### src/rtl/hash_function.sv
// hash_function: iterative 32-bit hash core.
// Compresses a 4-byte message into a 4-byte digest chained from a 4-byte IV,
// one mixing round per clock. Each message byte is mixed for ROUNDS rounds,
// so one hash takes 4*ROUNDS cycles in RUN after the capture edge.
// Optional build macro: HASH_FEEDFORWARD_EN (XOR the captured IV into the
// final state to form the digest; otherwise the raw final state is output).
module hash_function #(
  parameter int unsigned ROUNDS = 8
) (
  input  logic       clk,
  input  logic       rst_n,
  input  logic       start,
  input  logic [7:0] m   [0:3],
  input  logic [7:0] IV  [0:3],
  output logic [7:0] d   [0:3],
  output logic       done
);

  typedef enum logic [0:0] {
    S_IDLE = 1'b0,
    S_RUN  = 1'b1
  } state_e;

  // One mixing round; bytes are packed with H0 in the top byte.
  function automatic logic [31:0] mix_round(input logic [31:0] h,
                                            input logic [7:0]  b,
                                            input logic [7:0]  r);
    logic [7:0] x0, x1, x2, x3;
    logic [7:0] n0, n1, n2, n3;
    x0 = h[31:24] ^ b;
    x1 = h[23:16] ^ b;
    x2 = h[15:8]  ^ b;
    x3 = h[7:0]   ^ b;
    n0 = {x3[6:0], x3[7]}   + x0;
    n1 = {x0[5:0], x0[7:6]} ^ x1;
    n2 = {x1[4:0], x1[7:5]} + x2;
    n3 = {x2[2:0], x2[7:3]} ^ x3 ^ r;
    return {n0, n1, n2, n3};
  endfunction

  // Final digest formation from the last state and the captured IV.
  function automatic logic [31:0] finalize(input logic [31:0] h,
                                           input logic [31:0] iv);
`ifdef HASH_FEEDFORWARD_EN
    return h ^ iv;
`else
    return h ^ (iv & 32'h0000_0000);
`endif
  endfunction

  state_e      state_q, state_d;
  logic [31:0] h_q, h_d;
  logic [31:0] m_lat_q, m_lat_d;
  logic [31:0] iv_lat_q, iv_lat_d;
  logic [5:0]  rnd_q, rnd_d;       // round index within the current byte
  logic [1:0]  byte_q, byte_d;     // which message byte is being mixed
  logic [31:0] dig_q, dig_d;
  logic        done_q, done_d;

  logic [7:0]  cur_byte;
  logic        last_rnd;
  logic        last_op;

  // Select the message byte currently being mixed (m[0] first).
  always_comb begin
    cur_byte = 8'h00;
    case (byte_q)
      2'd0:    cur_byte = m_lat_q[31:24];
      2'd1:    cur_byte = m_lat_q[23:16];
      2'd2:    cur_byte = m_lat_q[15:8];
      2'd3:    cur_byte = m_lat_q[7:0];
      default: cur_byte = 8'h00;
    endcase
  end

  assign last_rnd = (rnd_q == 6'(ROUNDS - 1));
  assign last_op  = last_rnd && (byte_q == 2'd3);

  // Next-state and datapath: capture in IDLE, one round per edge in RUN.
  always_comb begin
    state_d  = state_q;
    h_d      = h_q;
    m_lat_d  = m_lat_q;
    iv_lat_d = iv_lat_q;
    rnd_d    = rnd_q;
    byte_d   = byte_q;
    dig_d    = dig_q;
    done_d   = 1'b0;
    case (state_q)
      S_IDLE: begin
        if (start) begin
          h_d      = {IV[0], IV[1], IV[2], IV[3]};
          m_lat_d  = {m[0], m[1], m[2], m[3]};
          iv_lat_d = {IV[0], IV[1], IV[2], IV[3]};
          rnd_d    = 6'd0;
          byte_d   = 2'd0;
          state_d  = S_RUN;
        end else begin
          state_d  = S_IDLE;
        end
      end
      S_RUN: begin
        h_d = mix_round(h_q, cur_byte, {2'b00, rnd_q});
        if (last_op) begin
          dig_d   = finalize(h_d, iv_lat_q);
          done_d  = 1'b1;
          rnd_d   = 6'd0;
          byte_d  = 2'd0;
          state_d = S_IDLE;
        end else if (last_rnd) begin
          rnd_d   = 6'd0;
          byte_d  = byte_q + 2'd1;
        end else begin
          rnd_d   = rnd_q + 6'd1;
        end
      end
      default: begin
        state_d = S_IDLE;
      end
    endcase
  end

  // State and datapath registers with asynchronous active-low reset.
  always_ff @(posedge clk or negedge rst_n) begin
    if (!rst_n) begin
      state_q  <= S_IDLE;
      h_q      <= 32'h0000_0000;
      m_lat_q  <= 32'h0000_0000;
      iv_lat_q <= 32'h0000_0000;
      rnd_q    <= 6'd0;
      byte_q   <= 2'd0;
      dig_q    <= 32'h0000_0000;
      done_q   <= 1'b0;
    end else begin
      state_q  <= state_d;
      h_q      <= h_d;
      m_lat_q  <= m_lat_d;
      iv_lat_q <= iv_lat_d;
      rnd_q    <= rnd_d;
      byte_q   <= byte_d;
      dig_q    <= dig_d;
      done_q   <= done_d;
    end
  end

  assign d[0] = dig_q[31:24];
  assign d[1] = dig_q[23:16];
  assign d[2] = dig_q[15:8];
  assign d[3] = dig_q[7:0];
  assign done = done_q;

endmodule

### config.mk
export PLATFORM = ihp-sg13g2
export DESIGN_NAME = hash_function
export DESIGN_NICKNAME = d
export VERILOG_FILES = /design/src/rtl/hash_function.sv
export SDC_FILE = /design/constraint.sdc
export NUM_CORES = 1
export LEC_CHECK = 0
export ABC_AREA = 1
export BUFFER_PORTS_ARGS = -buffer_cell sg13g2_buf_2
export CORE_UTILIZATION = 35
export CTS_CLUSTER_SIZE = 5
export DETAILED_ROUTE_END_ITERATION = 10
export PLACE_DENSITY = 0.58
export SKIP_LAST_GASP = 1
export SLEW_MARGIN = 20
export SYNTH_ARGS = -nofsm -noshare
export SYNTH_HDL_FRONTEND = slang
export SYNTH_SLANG_ARGS = --single-unit
### constraint.sdc
create_clock -name clk -period 1.85 [get_ports clk]
set_clock_uncertainty 0.1 [all_clocks]
set_input_delay 0.185 -clock clk [delete_from_list [all_inputs] [get_ports clk]]
set_output_delay 0.185 -clock clk [all_outputs]
set_load 0.1 [all_outputs]
==> flow_summary.ini, run 1 <==
[synthesis]
avgSynthCellArea_um2 = 17.6
syn_nets = 647
ys_seq_area_share_pct = 50.8
synth_seq_cells = 106
ys.flop_type = dfrbpq_1
syn_inst = 580
yosys-top-cells-count = nand2_1 (115), dfrbpq_1 (106), mux2_1 (48), nand3_1 (43), xnor2_1 (41)
yosysUniqueCellTypes = 22
synth_top_area_share_pct = 50.8
yosysMostFrequentCell = nand2_1
synthesis.area_mm2 = 0.0102
synth_top_area_cell = dfrbpq_1
ys_top_cells_by_area = dfrbpq_1 (51%), mux2_1 (8.5%), nand2_1 (8.2%), xnor2_1 (5.8%), xor2_1 (5.0%)
ys_warn_count = 1

[placed_design]
place_inst = 774
post-dp-hpwl_um = 18700
gp_congestion = 0.480
io_buffer_count = 99

[timing]
tightest_slew_ns = 0.344
finalSetupViolCount = 7
drv_fanout = 1
worst_slack_ns = -0.0812
fin_crit_ns = 1.93
finalCritPeriodShare_pct = 104
fmax_ghz = 0.518
finalMaxSlewViolations = 0
hold_viol = 0
slew_headroom_pct = 86.3
hold_ws_ns = 0.0218
rsz0062_at_grt = yes

[finish]
nNetsFinal = 948
drive_above_1_share_pct = 22.1
final_util_pct = 49.0
instances_no_fill = 885
areaGrowthSynthToFinish_pct = 35.8
antenna-diode-count = 0

[floorplanning]
dieWidth_um = 206
num_tap_cells = 0
io_pins = 100
fp.dieArea_mm2 = 0.0424
start_util_pct = 36.1
fp-row-count = 44
coreArea_mm2 = 0.0283
die_h_um = 206

[drt]
dr_wl_metal3_um = 10400
highest_layer = Metal4
metal4_length_um = 465
route.detailed.drc = 0
drt_iter0_drc = 166
wl_per_cell_um = 26.5
drt-total-wl_um = 23400
metal2_length_um = 12600
ant_nets = 0
num_vias = 4901
vias_per_cell = 5.54
first_pass_iters = 4

[cts]
cts_buffers = 17
clock_sinks = 106
clkLatencyLatePin_ns = 0.30
cts_tree = done
ctsHtreeMaxLevel = 4
path_clk_slew_ns = 0.03
ctsRootBufferMaster = buf_8
ctsLongestPathBuffers = 2

[global_routing]
grt_max_degree = 17
grt_pass1_vias = 5264
grt_overflow_total = 0
antenna_found_initial = 0
grt_pass1_wl_um = 35700
grtUsageTotal_pct = 7.50

[setup_path]
worstPathArrival_ns = 2.01
cpMostUsedCell = nand2_2
crit_path_max_fanout = 6
worst_path_max_delay_cell = dfrbpq_2
worstSetupStartpointType = flop
crit_required_ns = 1.93
cp_cell_sequence = buf_8, inv_8, nor2_2, a22oi_1, nand2_2, xor2_1, xnor2_1, nand2_2, nand2_2, nand2_2, nand2_2, nand2_2, nand2_2, nand2_2, nand2_2, xor2_1, mux2_1
slowest_delay_ns = 0.21
crit_type = flop to flop
crit_path_end_kind = flop

[run_status]
violations = max-fanout violations, negative setup slack
outcome = finished with violations

[hold_path]
hold_path_class = primary input to flop

[flow_run]
cap_violations = 0
-- registers in the layout (all words and copies together) (netlist names) --
name     count
m_lat_q     32
state_q      1
h_q         32
d           32
byte_q       2
done         1
rnd_q        6
-- through the flow --
stage               instance area [um2]  setup TNS (ns)  setup WS, ns
global route                      13900           -2.51        -0.205
detailed placement                11700           -2.13        -0.219
CTS                               13800          -0.111       -0.0330
floorplan                         10200               0        0.0672
finish                            13900          -0.233       -0.0812
global placement                  11700           -1.53        -0.178
-- metal layers --
metal	vias to the layer above	global-route usage (%)
Metal1	2601	-
Metal2	2206	18.7
Metal3	94	12.0
Metal4	0	0
Metal5	-	0
-- worst paths after layout --
kind / start / endpoint / slack [ns] / depth (start not counted)
max in group asynchronous: rst_n / m_lat_q[14] / 1.09 / 3
min in group asynchronous: rst_n / m_lat_q[12] / 0.04 / 1
hold reg to reg: d[19] / d[19] / 0.21 / 2
setup reg to reg: byte_q[1] / d[14] / -0.08 / 17
hold / removal: IV[31] / h_q[31] / 0.02 / 3
setup / recovery: byte_q[1] / d[14] / -0.08 / 17
-- cell families (layout without fill, tap and decap cells) --
family / after synthesis / count (layout) / synth area share, %
buffers and inverters: 49 / 354 / 4.79
flip-flops: 106 / 106 / 50.8
multiplexers: 48 / 48 / 8.52
AO/OA/AOI/OAI: 53 / 53 / 5.03
AND/OR/NAND/NOR: 248 / 248 / 20.1
XOR/XNOR: 76 / 76 / 10.8
-- cell usage in the layout, fill, tap and decap left out, drive strengths merged, types with 26 or more instances in the layout --
master,netlist,routed
nand3,43,43
dlygate4sd3,0,63
dfrbpq,106,106
nor2,38,38
xnor2,41,41
buf,29,265
nand2,142,142
inv,20,26
mux2,48,48
xor2,35,35
-- area by class of cell --
| type | count | area (um2) |
|---|---|---|
| clock buffer | 17 | 749 |
| clock inverter | 6 | 32.7 |
| fill | 1658 | 14500 |
| inverter | 20 | 125 |
| multi-input combinational | 425 | 4600 |
| sequential | 106 | 5200 |
| timing repair buffer | 311 | 3180 |
-- critical path: cells and delay by family (launching register included) --
kind            cells  cell delay, ns
mux                 1            0.14
buf+inv             2            0.13
flops               1            0.21
simple gates       10            0.63
compound gates      1            0.11
xor+xnor            3            0.50
-- what timing repair did --
action	4_1_cts	5_1_grt
setup endpoints to repair	16	22
hold buffers	63	0
setup buffers	23	8
gates resized for setup	21	12
hold endpoints to repair	63	0
pin swaps	19	23
Power of run 1 is not shown: default switching activity piles up to over one toggle a cycle in this logic, so the estimate is an artifact.
==> inputs of run 2 (changes only) <==
--- a/config.mk
+++ b/config.mk
@@ -6,7 +6,8 @@
 export NUM_CORES = 1
 export LEC_CHECK = 0
 export ABC_AREA = 1
-export BUFFER_PORTS_ARGS = -buffer_cell sg13g2_buf_2
+export BUFFER_PORTS_ARGS = -buffer_cell sg13g2_buf_4
+export CORE_MARGIN = 20
 export CORE_UTILIZATION = 35
 export CTS_CLUSTER_SIZE = 5
 export DETAILED_ROUTE_END_ITERATION = 10
==> run 2 against run 1 <==
  * Sequential share of layout area fell by 1.3 points
  * Register-to-register slack hardly changed
  * Critical endpoint is now d[15]
  * First-iteration DRC count is 3.6% higher
  * Via count is 0.51% higher
  * Clock-buffer cell count is the same
  * The run still ends with max-fanout violations, negative setup slack unresolved
  * Global-route usage about the same
  * Setup slack worse by 0.0048 ns
  * Wire length up 3.8%
  * Highest routed layer unchanged
  * Fmax down 0.25%
==> flow_summary.ini, run 2 (synthesis gave the netlist of run 1 again) <==
[finish]
fillers = 1582
postLayoutCellArea_mm2 = 0.0144
multi_input_area_mm2 = 0.00458
final_common_cell = buf_1
regArea_mm2 = 0.00520
mostFrequentLayoutCells = buf_1 (128), nand2_1 (105), dfrbpq_1 (104)
areaGrowthSynthToFinish_pct = 40.8
antenna-diode-count = 0
nNetsFinal = 954
drive_above_1_share_pct = 21.5

[global_routing]
grt_pass1_wl_um = 37500
grt_max_degree = 17
grt_pass1_vias = 5331
grt_overflow_total = 0
antenna_found_initial = 0
grtUsageTotal_pct = 7.48

[timing]
fin_crit_ns = 1.94
finalSetupViolCount = 14
tightest_slew_ns = 0.308
rsz0062_at_grt = yes
finalMaxSlewViolations = 0
worst_slack_ns = -0.0860
slew_headroom_pct = 87.7
finalCritPeriodShare_pct = 105
drv_fanout = 1
hold_viol = 0
fmax_ghz = 0.517

[floorplanning]
num_tap_cells = 0
dieWidth_um = 211
io_pins = 100
fp-row-count = 44
coreArea_mm2 = 0.0283
fp.dieArea_mm2 = 0.0445
start_util_pct = 36.1
die_h_um = 211

[cts]
path_clk_slew_ns = 0.03
ctsHtreeMaxLevel = 4
cts_buffers = 17
ctsRootBufferMaster = buf_8
cts_tree = done
clock_sinks = 106
clkLatencyLatePin_ns = 0.31
ctsLongestPathBuffers = 2

[run_status]
violations = max-fanout violations, negative setup slack
outcome = finished with violations

[flow_run]
cap_violations = 0

[drt]
vias_per_cell = 5.53
route.detailed.drc = 0
wl_per_cell_um = 27.3
first_pass_iters = 4
drt_iter0_drc = 172
drt-total-wl_um = 24300
ant_nets = 0
num_vias = 4926

[setup_path]
worst_path_max_delay_cell = xor2_1
crit_path_end_kind = flop
cp_cell_sequence = buf_2, buf_4, nand3_1, nand2_1, nor2_2, xor2_1, xnor2_1, buf_2, nand2_2, nand2_2, nand2_2, nand2_2, nand2_2, nand2_2, nand2_2, nand2_2, nand2_2, nand3_1, nand3_1, nand2_2
cpMostUsedCell = nand2_2
slowest_delay_ns = 0.22
crit_path_max_fanout = 7
worstPathArrival_ns = 2.03
crit_required_ns = 1.95
crit_type = flop to flop
worstSetupStartpointType = flop

[placed_design]
io_buffer_count = 99
post-dp-hpwl_um = 19300
gp_congestion = 0.512
dpl_cell_area_mm2 = 0.0123

[hold_path]
hold_path_class = primary input to flop
run 2: per-layer routing:
layer   share of wire [%]  wire [um]  vias up  GRT usage, %
Metal5                  0          0        -             0
Metal4                1.5        369        0             0
Metal3                 44      10700       79          11.8
Metal2                 54      13200     2233          18.9
Metal1                  -          -     2614             -
run 2: metrics by stage:
| stage | setup WS, ns | instances | hold slack (ns) | utilization [%] | setup TNS, ns |
|---|---|---|---|---|---|
| after floorplan | 0.0672 | 580 | 0.179 | - | 0 |
| after global placement | -0.155 | 774 | 0.199 | 43.2 | -1.43 |
| after detailed placement | -0.214 | 774 | 0.197 | 43.2 | -2.41 |
| after CTS | -0.0425 | 891 | 0.104 | 50.7 | -0.173 |
| after global routing | -0.205 | 891 | 0.0644 | 50.8 | -3.17 |
| final | -0.0860 | 891 | 0.107 | 50.8 | -0.692 |
run 2: final timing paths:
path | start | to | slack (ns) | cells past startpoint
worst max-delay path | byte_q[1] | d[15] | -0.09 | 20
worst min-delay path | start | state_q | 0.11 | 3
worst max register to register | byte_q[1] | d[15] | -0.09 | 20
worst min register to register | d[17] | d[17] | 0.21 | 2
max in group asynchronous | rst_n | h_q[8] | 0.69 | 4
min in group asynchronous | rst_n | h_q[7] | 0.36 | 2
run 2: critical path: cells and delay by family, from the launching register on:
kind / cells / cell delay [ns]
simple gates: 15 / 0.87
xor+xnor: 2 / 0.37
buf+inv: 3 / 0.31
flops: 1 / 0.20
run 2: layout make-up:
type	count	area share, %
flip-flops and latches	106	36.1
multi-input cells	425	31.8
repair buffers	317	25.8
clock buffers	17	5.20
inverters	20	0.857
clock inverters	6	0.227
run 2: timing repair:
item | 4_1_cts | 5_1_grt
hold endpoints to repair | 68 | 0
pin swaps | 22 | 17
setup buffers | 29 | 11
setup endpoints to repair | 18 | 26
hold buffers | 65 | 0
resized for setup | 15 | 6
Power of run 2 is left out for the same reason.
==> inputs of run 3 (changes only) <==
--- a/config.mk
+++ b/config.mk
@@ -7,11 +7,11 @@
 export LEC_CHECK = 0
 export ABC_AREA = 1
 export BUFFER_PORTS_ARGS = -buffer_cell sg13g2_buf_4
-export CORE_MARGIN = 20
 export CORE_UTILIZATION = 35
 export CTS_CLUSTER_SIZE = 5
 export DETAILED_ROUTE_END_ITERATION = 10
 export PLACE_DENSITY = 0.58
+export SETUP_SLACK_MARGIN = 0.15
 export SKIP_LAST_GASP = 1
 export SLEW_MARGIN = 20
 export SYNTH_ARGS = -nofsm -noshare
==> constraint.sdc (replaced) <==
create_clock -name clk -period 1.7 [get_ports clk]
set_clock_uncertainty 0.1 [all_clocks]
set_input_delay 0.17 -clock clk [delete_from_list [all_inputs] [get_ports clk]]
set_output_delay 0.17 -clock clk [all_outputs]
set_load 0.1 [all_outputs]
==> run 3 against run 2 <==
  * The run still ends with max-fanout violations, negative setup slack unresolved
  * Critical path depth up 1
  * Flip-flop and latch count unchanged
  * Clock-buffer cell count up 9
  * Fmax down 0.35%
  * Cell count up 4.4%
  * Wire length up 1.4%
==> flow_summary.ini, run 3 (synthesis gave the netlist of run 1 again) <==
[cts]
clkLatencyLatePin_ns = 0.30
cts_tree = done
cts_buffers = 17
ctsHtreeMaxLevel = 4
ctsRootBufferMaster = buf_8
ctsLongestPathBuffers = 2
clock_sinks = 106
path_clk_slew_ns = 0.03

[finish]
nNetsFinal = 984
areaGrowthSynthToFinish_pct = 45.3
antenna-diode-count = 0
mostFrequentLayoutCells = buf_1 (141), dfrbpq_1 (104), nand2_1 (103)
drive_above_1_share_pct = 24.1
final_common_cell = buf_1

[hold_path]
hold_path_class = primary input to flop
hold_depth = 4

[drt]
route.detailed.drc = 0
first_pass_iters = 4
num_vias = 5019
drt_iter0_drc = 257
ant_nets = 0
drt-total-wl_um = 24700
vias_per_cell = 5.40
wl_per_cell_um = 26.5

[global_routing]
grt_max_degree = 17
grt_pass1_vias = 5427
grtUsageTotal_pct = 7.97
antenna_found_initial = 0
grt_pass1_wl_um = 37900
grt_overflow_total = 0
grt_busiest_layer = Metal2
grt_util_metal4_pct = 0
metal2_usage_pct = 20.1
grt_util_metal3_pct = 12.6

[placed_design]
post-dp-hpwl_um = 19300
dp_slack_ns = -0.234
gp_congestion = 0.509
io_buffer_count = 99

[floorplanning]
io_pins = 100
num_tap_cells = 0
die_h_um = 206
dieWidth_um = 206
fp-row-count = 44
coreArea_mm2 = 0.0283
fp.dieArea_mm2 = 0.0424
start_util_pct = 36.1

[timing]
worst_slack_ns = -0.243
fin_crit_ns = 1.94
tightest_slew_ns = 0.316
finalMaxSlewViolations = 0
fmax_ghz = 0.515
drv_fanout = 1
finalCritPeriodShare_pct = 114
rsz0062_at_grt = yes
hold_viol = 0
slew_headroom_pct = 87.4
finalSetupViolCount = 31

[setup_path]
crit_required_ns = 1.77
crit_path_end_kind = flop
crit_type = flop to flop
crit_path_max_fanout = 5
reg2regPathDepth = 21
cp_cell_sequence = buf_8, buf_8, nand3_1, nand2_1, nor2_2, xnor2_1, nor2_2, o21ai_1, nand2_1, nand2_2, nand2_2, nand2_2, nand2_2, nand2_2, nand2_2, nand2_2, nand2_2, nand2_2, nand2_2, nand3_1, nand2_1
cpMostUsedCell = nand2_2
worstPathArrival_ns = 2.02
slowest_delay_ns = 0.24
worstSetupStartpointType = flop
worst_path_max_delay_cell = dfrbpq_2

[run_status]
outcome = finished with violations
violations = max-fanout violations, negative setup slack

[flow_run]
cap_violations = 0
## run 3: cell types whose count changed in the layout (fill, tap and decap cells not counted), sizes merged
cell,change
buf,+39
## run 3: area by class of cell
class | count | area, um2
fill | 1547 | 13500
sequential | 106 | 5200
clock buffer | 26 | 815
timing repair buffer | 347 | 4090
clock inverter | 6 | 32.7
inverter | 20 | 125
multi-input combinational | 425 | 4600
## run 3: path summary, 6_finish.rpt
check	startpoint	to	slack (ns)
max in group asynchronous	rst_n	m_lat_q[1]	0.60
worst min-delay path	start	state_q	0.16
min in group asynchronous	rst_n	h_q[10]	0.34
worst max-delay path	byte_q[1]	d[31]	-0.24
worst min register to register	m_lat_q[24]	m_lat_q[24]	0.21
worst max register to register	byte_q[1]	d[31]	-0.24
## run 3: through the flow
step	utilization, %	hold slack (ns)	setup TNS, ns	std cells	cell area (um2)
final	52.4	0.165	-4.73	930	14900
after global routing	52.4	0.153	-9.49	930	14900
after CTS	51.9	0.138	-3.55	917	14700
after detailed placement	43.8	0.198	-2.85	786	12400
after global placement	43.8	0.201	-1.93	786	12400
after floorplan	-	0.167	-0.275	580	10200
## run 3: per-layer routing
metal / vias to the layer above / routed length, um / share of wire (%)
Metal5: - / 0 / 0
Metal2: 2242 / 13200 / 54
Metal3: 100 / 10700 / 44
Metal4: 0 / 667 / 2.7
Metal1: 2677 / - / -
## run 3: critical path: cells and delay by family, from the launching register on
| kind | cells | cell delay [ns] |
|---|---|---|
| AO/OA/AOI/OAI | 1 | 0.13 |
| AND/OR/NAND/NOR | 17 | 0.98 |
| flip-flops | 1 | 0.24 |
| XOR/XNOR | 1 | 0.18 |
| buffers and inverters | 2 | 0.17 |
## run 3: repair_timing
item / CTS / global route
pin swaps: 36 / 35
setup buffers: 34 / 13
hold buffers: 65 / 0
hold endpoints to repair: 65 / 0
setup endpoints to repair: 52 / 61
resized for setup: 29 / 23
Power of run 3 is left out for the same reason.
